### src/rtl/spi_slave_fifo.sv
// spi_slave_fifo: full-duplex SPI slave clocked directly by sclk. Response words
// are queued in a TX FIFO ahead of time and received words are buffered in a
// first-word-fall-through RX FIFO. It also keeps sticky over/underrun flags and
// counts complete words per cs_n frame.
module spi_slave_fifo #(
    parameter int                WIDTH     = 8,
    parameter int                DEPTH     = 4,
    parameter int                LSB_FIRST = 0,
    parameter logic [WIDTH-1:0]  IDLE_WORD = {WIDTH{1'b1}}
) (
    input  logic                         sclk,
    input  logic                         rst,
    input  logic                         cs_n,
    input  logic                         mosi,
    output logic                         miso,
    input  logic                         load,
    input  logic [WIDTH-1:0]             din,
    output logic                         tx_full,
    output logic [$clog2(DEPTH+1)-1:0]   tx_level,
    input  logic                         rd_en,
    output logic [WIDTH-1:0]             dout,
    output logic                         d_valid,
    output logic [$clog2(DEPTH+1)-1:0]   rx_level,
    output logic                         overrun,
    output logic                         underrun,
    input  logic                         clr_err,
    output logic                         frame_done,
    output logic [15:0]                  frame_words
);
    localparam int LW = $clog2(DEPTH + 1);
    localparam int AW = $clog2(DEPTH);
    localparam int BW = (WIDTH > 1) ? $clog2(WIDTH) : 1;
    localparam logic [LW-1:0] FULL_LVL = LW'(DEPTH);
    localparam logic [LW-1:0] ZERO_LVL = {LW{1'b0}};
    localparam logic [BW-1:0] LAST_BIT = BW'(WIDTH - 1);
    localparam logic [BW-1:0] ZERO_BIT = {BW{1'b0}};

    logic [WIDTH-1:0] tx_mem_r [DEPTH];
    logic [AW-1:0]    tx_wr_r, tx_rd_r;
    logic [LW-1:0]    tx_cnt_r;
    logic [WIDTH-1:0] rx_mem_r [DEPTH];
    logic [AW-1:0]    rx_wr_r, rx_rd_r;
    logic [LW-1:0]    rx_cnt_r;

    logic             cs_q_r;
    logic [BW-1:0]    bit_cnt_r;
    logic [WIDTH-1:0] rx_sh_r, tx_sh_r;
    logic             tx_armed_r;
    logic             overrun_r, underrun_r, frame_done_r;
    logic [15:0]      frame_words_r;

    logic             word_start_s, word_end_s, frame_start_s, abort_s, idle_arm_s;
    logic             tx_empty_s, tx_full_s, tx_push_s, tx_pop_s;
    logic             rx_full_s, rx_push_s, rx_pop_s;
    logic             ovr_set_s, und_set_s, tx_out_s;
    logic [WIDTH-1:0] rx_word_s, tx_shift_s, tx_head_s;

    // Decode the bit phase into word/frame events and FIFO push/pop strobes.
    always_comb begin
        word_start_s = 1'b0;
        word_end_s   = 1'b0;
        abort_s      = 1'b0;
        idle_arm_s   = 1'b0;
        if (!cs_n) begin
            word_start_s = (bit_cnt_r == ZERO_BIT);
            word_end_s   = (bit_cnt_r == LAST_BIT);
        end else begin
            // cs_n high with a partial word in flight aborts that word
            abort_s    = (bit_cnt_r != ZERO_BIT);
            idle_arm_s = (bit_cnt_r == ZERO_BIT) && !tx_armed_r;
        end
        frame_start_s = word_start_s && cs_q_r;
        tx_empty_s    = (tx_cnt_r == ZERO_LVL);
        tx_full_s     = (tx_cnt_r == FULL_LVL);
        tx_head_s     = tx_mem_r[tx_rd_r];
        tx_push_s     = load && !tx_full_s;
        tx_pop_s      = (idle_arm_s || word_end_s) && !tx_empty_s;
        rx_full_s     = (rx_cnt_r == FULL_LVL);
        rx_pop_s      = rd_en && (rx_cnt_r != ZERO_LVL);
        if (word_end_s) begin
            // a pop in the same cycle frees the slot the new word needs
            rx_push_s = !rx_full_s || rd_en;
            ovr_set_s = rx_full_s && !rd_en;
        end else begin
            rx_push_s = 1'b0;
            ovr_set_s = 1'b0;
        end
        und_set_s = word_start_s && !tx_armed_r;
        if (LSB_FIRST != 0) begin
            rx_word_s  = {mosi, rx_sh_r[WIDTH-1:1]};
            tx_shift_s = {1'b0, tx_sh_r[WIDTH-1:1]};
            tx_out_s   = tx_sh_r[0];
        end else begin
            rx_word_s  = {rx_sh_r[WIDTH-2:0], mosi};
            tx_shift_s = {tx_sh_r[WIDTH-2:0], 1'b0};
            tx_out_s   = tx_sh_r[WIDTH-1];
        end
    end

    // TX FIFO storage write.
    always_ff @(posedge sclk) begin
        if (tx_push_s) begin
            tx_mem_r[tx_wr_r] <= din;
        end
    end

    // TX FIFO pointers and occupancy.
    always_ff @(posedge sclk) begin
        if (rst) begin
            tx_wr_r  <= {AW{1'b0}};
            tx_rd_r  <= {AW{1'b0}};
            tx_cnt_r <= ZERO_LVL;
        end else begin
            if (tx_push_s) tx_wr_r <= tx_wr_r + AW'(1);
            if (tx_pop_s)  tx_rd_r <= tx_rd_r + AW'(1);
            case ({tx_push_s, tx_pop_s})
                2'b10:   tx_cnt_r <= tx_cnt_r + LW'(1);
                2'b01:   tx_cnt_r <= tx_cnt_r - LW'(1);
                default: tx_cnt_r <= tx_cnt_r;
            endcase
        end
    end

    // RX FIFO storage write.
    always_ff @(posedge sclk) begin
        if (rx_push_s) begin
            rx_mem_r[rx_wr_r] <= rx_word_s;
        end
    end

    // RX FIFO pointers and occupancy.
    always_ff @(posedge sclk) begin
        if (rst) begin
            rx_wr_r  <= {AW{1'b0}};
            rx_rd_r  <= {AW{1'b0}};
            rx_cnt_r <= ZERO_LVL;
        end else begin
            if (rx_push_s) rx_wr_r <= rx_wr_r + AW'(1);
            if (rx_pop_s)  rx_rd_r <= rx_rd_r + AW'(1);
            case ({rx_push_s, rx_pop_s})
                2'b10:   rx_cnt_r <= rx_cnt_r + LW'(1);
                2'b01:   rx_cnt_r <= rx_cnt_r - LW'(1);
                default: rx_cnt_r <= rx_cnt_r;
            endcase
        end
    end

    // Serial engine: bit counter, shift registers and TX word arming.
    always_ff @(posedge sclk) begin
        if (rst) begin
            cs_q_r     <= 1'b1;
            bit_cnt_r  <= ZERO_BIT;
            rx_sh_r    <= {WIDTH{1'b0}};
            tx_sh_r    <= {WIDTH{1'b0}};
            tx_armed_r <= 1'b0;
        end else begin
            cs_q_r <= cs_n;
            if (cs_n) begin
                bit_cnt_r <= ZERO_BIT;
                if (abort_s) begin
                    tx_armed_r <= 1'b0;
                    tx_sh_r    <= IDLE_WORD;
                end else if (idle_arm_s) begin
                    tx_armed_r <= !tx_empty_s;
                    tx_sh_r    <= tx_empty_s ? IDLE_WORD : tx_head_s;
                end
            end else begin
                rx_sh_r <= rx_word_s;
                if (word_end_s) begin
                    bit_cnt_r  <= ZERO_BIT;
                    tx_armed_r <= !tx_empty_s;
                    tx_sh_r    <= tx_empty_s ? IDLE_WORD : tx_head_s;
                end else begin
                    bit_cnt_r <= bit_cnt_r + BW'(1);
                    tx_sh_r   <= tx_shift_s;
                end
            end
        end
    end

    // Sticky error flags, frame-end pulse and per-frame word counter.
    always_ff @(posedge sclk) begin
        if (rst) begin
            overrun_r     <= 1'b0;
            underrun_r    <= 1'b0;
            frame_done_r  <= 1'b0;
            frame_words_r <= 16'd0;
        end else begin
            overrun_r    <= (overrun_r && !clr_err) || ovr_set_s;
            underrun_r   <= (underrun_r && !clr_err) || und_set_s;
            frame_done_r <= !cs_q_r && cs_n;
            if (frame_start_s) begin
                frame_words_r <= word_end_s ? 16'd1 : 16'd0;
            end else if (word_end_s && (frame_words_r != 16'hFFFF)) begin
                frame_words_r <= frame_words_r + 16'd1;
            end
        end
    end

    assign miso        = cs_n ? 1'b0 : tx_out_s;
    assign tx_full     = tx_full_s;
    assign tx_level    = tx_cnt_r;
    assign rx_level    = rx_cnt_r;
    assign d_valid     = (rx_cnt_r != ZERO_LVL);
    assign dout        = (rx_cnt_r != ZERO_LVL) ? rx_mem_r[rx_rd_r] : {WIDTH{1'b0}};
    assign overrun     = overrun_r;
    assign underrun    = underrun_r;
    assign frame_done  = frame_done_r;
    assign frame_words = frame_words_r;
endmodule
### config.mk
export PLATFORM = asap7
export DESIGN_NAME = spi_slave_fifo
export DESIGN_NICKNAME = d
export VERILOG_FILES = /design/src/rtl/spi_slave_fifo.sv
export SDC_FILE = /design/constraint.sdc
export NUM_CORES = 1
export LEC_CHECK = 0
export ABC_CLOCK_PERIOD_IN_PS = 300
export BUFFER_PORTS_ARGS = -buffer_cell BUFx2_ASAP7_75t_R
export CORE_MARGIN = 0.5
export CORE_UTILIZATION = 60
export CORNER = BC
export CTS_CLUSTER_SIZE = 16
export DETAILED_ROUTE_END_ITERATION = 8
export PLACE_DENSITY = 0.8
export SLEW_MARGIN = 30
export SYNTH_ARGS = -nofsm -noshare
export SYNTH_HDL_FRONTEND = slang
export SYNTH_SLANG_ARGS = --single-unit
### constraint.sdc
# times in ps, capacitances in fF
create_clock -name sclk -period 300 [get_ports sclk]
set_input_delay 30 -clock sclk [delete_from_list [all_inputs] [get_ports sclk]]
set_output_delay 30 -clock sclk [all_outputs]
set_load 5 [all_outputs]
After elaboration in Yosys (flattened, before gate mapping)
Memory sizes are Yosys's and may differ from the RTL's. A register that Yosys moved wholly into a read port is not among the register bits.
Cells that the tools add are included.
{"block": "totals", "reg_bits": 53, "ramBits": 64, "inputBits": 15, "out_inout_bits": 36, "word_cells": 98, "n_memories": 2}
{"memory": "rx_mem_r", "words": 4, "width": 8, "rd": 1, "rd_ports_with_merged_regs": 1, "wr": 1, "line_no": "41", "text": "logic [WIDTH-1:0] rx_mem_r [DEPTH];"}
{"memory": "tx_mem_r", "words": 4, "width": 8, "rd": 1, "rd_ports_with_merged_regs": 1, "wr": 1, "line_no": "38", "text": "logic [WIDTH-1:0] tx_mem_r [DEPTH];"}
{"block": "classes", "addsub": 10, "n_eq_ne": 9, "muxes": 30, "reduce_logical": 32}
{"op": "two-way mux 8 bit", "n": 6}
{"op": "two-way mux 16 bit", "n": 2}
{"op": "adder 16 x 1 -> 16 bit, second input constant", "n": 1}
{"op": "two-way mux 1 bit", "n": 16}
{"op": "inequality test 16 bit, second input constant", "n": 1}
{"op": "one-hot mux 3 bit (2 select lines)", "n": 2}
{"op": "logical AND 1 bit", "n": 11}
{"op": "adder 3 x 1 -> 3 bit, second input constant", "n": 3}
{"op": "equality test 3 bit, second input constant", "n": 3}
{"op": "adder 2 x 1 -> 2 bit, second input constant", "n": 4}
{"op": "two-way mux 2 bit", "n": 4}
{"op": "nonzero test 2 bit", "n": 4}
{"op": "logical NOT 1 bit", "n": 7}
{"op": "logical NOT 3 bit", "n": 2}
{"op": "nonzero test 3 bit", "n": 2}
{"op": "subtractor 3 x 1 -> 3 bit, second input constant", "n": 2}
{"op": "equality test 2 x 1 -> 1 bit, second input constant", "n": 2}
{"op": "equality test 2 bit, second input constant", "n": 2}
{"op": "logical OR 1 bit", "n": 4}
{"op": "inequality test 3 x 1 -> 1 bit, second input constant", "n": 1}
{"op": "OR reduction 3 bit", "n": 1}
{"op": "AND reduction 2 bit", "n": 1}

Depth between registers and ports, before layout
Gate-level depths: netlist of run 1.
{"block": "depth", "depth_word": 7, "ltp_mapped": 8}

Worst setup path before layout of run 1
Ideal clock, no wire load.
{"block": "synth_timing", "path_kind": "reg2reg", "from": "reg frame_words_r[3] (netlist: frame_words[3])", "to": "reg frame_words_r[12] (netlist: frame_words[12])", "setup_time_ps": 15.2, "arrival_time_ps": 191.8, "t_required_ps": 284.8, "path_slack_ps": 93.0, "stages_incl_launch_ff": 6, "n_path_buf": 0, "cell_sequence": "DFFHQNx1 > OR5x1 > OR2x2 > OR5x1 > OAI21x1 > AND3x2"}
{"block": "synth_between", "elab_chain_len": 3, "elab_cells_between_ends": 6, "cone_classes": "1 x add/sub; 1 x eq/ne; 2 x mux; 2 x reduce/logical"}
{"item": "from (decl)", "line_no": "50", "text": "logic [15:0] frame_words_r;"}
{"item": "from (signal assigned)", "line_no": "193", "text": "frame_words_r <= word_end_s ? 16'd1 : 16'd0;"}
{"item": "from (signal assigned)", "line_no": "195", "text": "frame_words_r <= frame_words_r + 16'd1;"}
{"item": "adder 16 x 1 -> 16 bit / inequality test 16 bit (equally long branches)", "line_no": "195, 194"}
{"item": "two-way mux 16 bit / logical AND 1 bit (equally long branches)", "line_no": "194", "text": "end else if (word_end_s && (frame_words_r != 16'hFFFF)) begin"}
{"item": "two-way mux 16 bit / nonzero test 2 bit (equally long branches)"}
Parallel ways exist; a longest one is shown, timed or not. The select of a mux whose other input is x is not followed.
A chain may end at the register's enable or synchronous reset.

Final worst setup path of run 1
{"block": "layout_timing", "from": "reg rx_cnt_r[0] (netlist: rx_level[0])", "to": "out dout[6]"}
{"block": "layout_between", "elab_chain_len": 2}
{"item": "from (decl)", "line_no": "43", "text": "logic [LW-1:0] rx_cnt_r;"}
{"item": "from (signal assigned)", "line_no": "141", "text": "2'b10: rx_cnt_r <= rx_cnt_r + LW'(1);"}
{"item": "from (signal assigned)", "line_no": "142", "text": "2'b01: rx_cnt_r <= rx_cnt_r - LW'(1);"}
{"item": "from (signal assigned)", "line_no": "143", "text": "default: rx_cnt_r <= rx_cnt_r;"}
{"item": "nonzero test 3 bit", "line_no": "205", "text": "assign dout = (rx_cnt_r != ZERO_LVL) ? rx_mem_r[rx_rd_r] : {WIDTH{1'b0}};"}
{"item": "two-way mux 8 bit", "line_no": "205"}
{"item": "to (decl)", "line_no": "21", "text": "output logic [WIDTH-1:0] dout,"}
Every way passes these cells.

==> metrics.txt, run 1 <==
Mapped Area 82.0 um2; initial core utilization 60.8%; Synth Instances 633; Fillers 684; Post-CTS Repair Setup Buffers 0; Syn Nets 648; Worst Max-Slew Pin Slew 112 ps; PortBufs 50; DRC Markers 0; initial DRC count 132; required time of the worst setup path 270 ps; max frequency 3970 MHz; Final Max Tran Viols 0; vias per inst 6.73; Core ar. 135 um2; RSZ-0062 raised after global routing false; Multi-input gate area 40.1 um2; die width 12.7 um; M4 Use GR 2.77%; CTS tree built; CTS Sinks 121; total number of vias 5300; sequential element share of the synthesized area 43.1%; Synth-to-Final Area Change 13.1%; CTS Buffer Depth 2; synth top area cells DFFHQNx1, NAND2x1, OA211x2; Post-DP HPWL 900 um; pwr dens 20200 nW/um2; min Tclk post-route 252 ps; max_slew headroom 65.1%; grt M2 use 22.9%; Final Hold Viols 0; TritonRoute pass-1 iters 3; GR peak layer M2; Layout Nets 704; Avg WL per Cell 1.60 um; Leak 59.7 nW; worst clock skew 3.65 ps; largest net degree at the start of global routing 33; post_cts resized 0; Worst Setup Start Kind register; vias in the first global route 5081; Setup-failing EPs final 0; Crit. End Element output pin; Synth Register Bits 121; Arr. time, crit path 222 ps; Top Ports 51; die span in y 12.7 um; Sequential Area 35.3 um2; fin crit share 84.1%; hold slack 2.42 ps; Yosys warnings 1; Yosys cell types 33; Die Area 161 um2; fraction of layout cells with a size suffix above 1 33.8%; grt M3 use 20.7%; clock buffer count from CTS 17; setup TNS 0 ps; Min-Delay Path Class in2reg; Mean Syn Cell Area 0.129 um2; status finished, final reports clean; Synth top area share 43.1%; Tot GR Track Use 10.3%; Clk Tree Root Cell BUFx4; Setup CP Type reg2out; GR Overflow Total 0; Routed WL 1.26 mm; Clock Latency Late Sink 60 ps; Final GP Congestion 0.520; CP max FO 11; leading area contributor after synthesis DFFHQNx1; CTS H-Tree Depth 4; max cap viols 0; residual antenna-violating net count after detailed routing 0; n_diodes 0; worst vdd ir 10.4 mV; Layout Utilization 68.7%; row count 43; first-pass GRT wire length 2.19 mm; clock-pin slew on the worst setup and hold paths 11 ps
final timing paths:
| path | cells after the start | startpoint | slack (ps) | to |
|---|---|---|---|---|
| setup / recovery | 4 | rx_level[0] | 48 | dout[6] |
| hold / removal | 3 | rst | 2 | tx_armed_r |
| setup reg to reg | 6 | bit_cnt_r[0] | 65 | register |
| hold reg to reg | 1 | tx_sh_r[3] | 35 | tx_sh_r[3] |
per-layer routing:
metal / routed length, um / vias up
M7: 0 / -
M3: 635 / 203
M6: 0 / 0
M5: 38 / 0
M4: 67 / 48
M1: - / 2216
M2: 519 / 2833
where the power goes:
part	switching, W	internal [W]
logic	0.000123	0.000170
clock network	0.000248	0.000523
registers	0.0000636	0.000742
synth_stat cells, drive strengths merged:
library cell and number:
AND3 26, OAI22 7, NOR2 47, AND5 1, NOR3 4, AOI21 14
OR4 11, AND4 3, OR3 16, OA211 41, AND2 29, OR5 3
OR2 8, XOR2 2, OA22 2, OAI21 11, OA21 35, AOI211 5
DFFHQN 121, NAND3 1, AO32 1, INV 75, AO21 53, BUF 39
NAND2 66, XNOR2 12
through the flow:
step	cell area, um2	setup WS (ps)	instances	total power (W)
2_1_floorplan	82.0	93.0	633	0.00108
3_3_place_gp	85.3	64.2	735	0.00110
3_5_place_dp	85.3	61.4	735	0.00111
4_1_cts	92.7	46.8	788	0.00188
5_1_grt	92.7	38.2	788	0.00192
6_report	92.7	47.8	788	0.00187
flip-flops by register name (all words and copies together), names as in the netlist, named ones only:
signal and count:
tx_wr_r 2, rx_sh_r 7, tx_armed_r 1, rx_level 3
overrun 1, tx_mem_r 32, rx_mem_r 32, tx_level 3
underrun 1, frame_words 16, tx_sh_r 8, bit_cnt_r 3
cs_q_r 1, rx_rd_r 2, rx_wr_r 2, frame_done 1
tx_rd_r 2
layout make-up:
cell class	count	area share [%]
multi-input combinational	398	43.3
sequential	121	38.1
clock buffer	30	6.14
timing repair buffer	76	6.06
inverter	75	3.54
tap	86	2.71
clock inverter	2	0.157
worst max-delay path, cell delays in order (launching register included):
cell	delay (ps)
DFFHQNx1	55
AND2x2	30
NAND2x1	31
OA21x2	23
BUFx2	19
cells in the final DEF, fill, tap and decap left out, drive strengths merged:
master  netlist  routed
NOR2         47      47
AND3         26      26
NAND2        66      66
AND5          1       1
OR4          11      11
AOI211        5       5
OAI22         7       7
INV          75      77
AND2         29      29
OA22          2       2
AND4          3       3
AOI21        14      14
OR2           8       8
OAI21        11      11
OA21         35      35
NAND3         1       1
XNOR2        12      12
AO21         53      53
AO32          1       1
OR5           3       3
XOR2          2       2
NOR3          4       4
OA211        41      41
DFFHQN      121     121
BUF          39     106
OR3          16      16
cell families after synthesis:
logic type | count (synthesis) | synth area share, %
xor+xnor | 14 | 2.79
simple gates | 215 | 24.0
flops | 121 | 43.1
compound gates | 169 | 22.2
buf+inv | 114 | 7.97
repair_timing:
| item | in CTS | in global routing |
|---|---|---|
| hold buffers | 21 | 0 |
| setup endpoints to repair | 0 | 0 |
| hold endpoints to repair | 42 | 0 |
Power figures use the tool's default switching activity.
==> inputs of run 2 (changes only) <==
ABC_CLOCK_PERIOD_IN_PS = 250   (was 300)
clock period = 250 ps   (was 300 ps; I/O delays follow)
==> run 2 against run 1 <==
  * Die area stayed put
  * Global-route usage is 0.071 points higher
  * Critical path type unchanged
  * Largest power group unchanged
  * Register-to-register slack worse by 31 ps
  * Worst hold slack worse by 0.59 ps
  * Routed wire length is 0.87% higher
==> metrics.txt, run 2 (synthesis results as in run 1) <==
RSZ-0062 raised after global routing false; initial DRC count 82; worst path cell trace AND2x2, NAND2x1, BUFx3, OA21x2, BUFx2; worst vdd ir 10.0 mV; worst stage delay on the critical path 53 ps; Crit. End Element output pin; Die Area 161 um2; vias in the first global route 5173; Crit path max-delay family flip-flops; row count 43; total number of vias 5330; TritonRoute pass-1 iters 3; n_diodes 0; Setup CP Type reg2out; Worst Path Buf+Inv 2; pwr dens 22600 nW/um2; most common cell after layout, fill and taps aside DFFHQNx1; Worst Setup Start Kind register; GR Overflow Total 0; Setup-failing EPs final 0; Clock Latency Late Sink 64 ps; Post-DP HPWL 920 um; max_slew headroom 65.0%; Avg WL per Cell 1.59 um; CTS Buffer Depth 2; CTS Sinks 121; Synth-to-Final Area Change 13.2%; Leak 59.9 nW; setup TNS 0 ps; CTS H-Tree Depth 4; clock buffer count from CTS 17; Fillers 669; Sequential Area 35.3 um2; Core ar. 135 um2; CTS tree built; die width 12.7 um; fin crit share 96.3%; Final Max Tran Viols 0; largest net degree at the start of global routing 33; PortBufs 50; fraction of layout cells with a size suffix above 1 34.9%; commonest non-fill, non-tap cells in the layout DFFHQNx1, BUFx2, INVx1; Routed WL 1.27 mm; CP max FO 10; clock-pin slew on the worst setup and hold paths 10 ps; Worst Max-Slew Pin Slew 112 ps; max frequency 4150 MHz; status finished, final reports clean; Final Hold Viols 0; max cap viols 0; required time of the worst setup path 225 ps; Top Ports 51; Crit-path slowest cell DFFHQNx1; Arr. time, crit path 216 ps; initial core utilization 60.8%; Clk Tree Root Cell BUFx4; worst clock skew 5.80 ps; residual antenna-violating net count after detailed routing 0; first-pass GRT wire length 2.19 mm; vias per inst 6.66; min Tclk post-route 241 ps; post_cts resized 0; Multi-input gate area 40.1 um2; Layout Nets 719; DRC Markers 0; hold slack 1.83 ps; Final GP Congestion 0.528; Tot GR Track Use 10.4%; die span in y 12.7 um; Min-Delay Path Class in2reg
-- run 2: what timing repair did --
action,in CTS,in global routing
endpoints found under the hold margin,44,2
setup buffers,0,0
hold buffers,25,1
-- run 2: where the power goes --
| part | total (W) | switching, W | internal (W) |
|---|---|---|---|
| Clock | 0.000775 | 0.000277 | 0.000498 |
| Combinational | 0.000358 | 0.000150 | 0.000208 |
| Sequential | 0.000966 | 0.0000749 | 0.000891 |
-- run 2: path summary, 6_finish.rpt --
kind	cells after the start	slack (ps)	to	start
worst max-delay path	5	9	dout[6]	rx_level[1]
worst min-delay path	4	2	tx_mem_r[0][6]	din[6]
worst max register to register	5	34	frame_words[12]	frame_words[3]
worst min register to register	1	35	tx_sh_r[5]	tx_sh_r[5]
-- run 2: stage by stage --
| step | utilization, % | instances | instance area [um2] | setup WS, ps | total power (W) |
|---|---|---|---|---|---|
| 3_3_place_gp | 63.9 | 745 | 86.2 | 37.4 | 0.00133 |
| 5_1_grt | 68.8 | 800 | 92.8 | 1.13 | 0.00215 |
| 6_report | 68.8 | 800 | 92.8 | 9.18 | 0.00210 |
| 2_1_floorplan | - | 633 | 82.0 | 43.0 | 0.00130 |
| 3_5_place_dp | 63.9 | 745 | 86.2 | 34.0 | 0.00133 |
| 4_1_cts | 68.8 | 799 | 92.7 | 8.67 | 0.00211 |
-- run 2: routing by layer --
layer  vias to the layer above  global-route usage [%]  routed length (um)
M1                        2242                       -                   -
M2                        2808                    22.0                 494
M3                         225                    21.0                 639
M4                          55                    3.69                  97
M5                           0                    4.03                  40
M6                           0                       0                   0
M7                           -                       0                   0
-- run 2: worst reg2reg max path, delay by kind of cell, from the launching register on --
kind / cells / stage delay [ps]
simple gates: 4 / 145
compound gates: 1 / 13
flops: 1 / 48
-- run 2: area by class of cell --
cell class / instances / share of cell area [%]
flip-flops and latches: 121 / 38.0
inverters: 75 / 3.53
well taps: 86 / 2.70
repair buffers: 91 / 7.38
clock inverters: 1 / 0.0786
clock buffers: 28 / 5.03
multi-input cells: 398 / 43.3
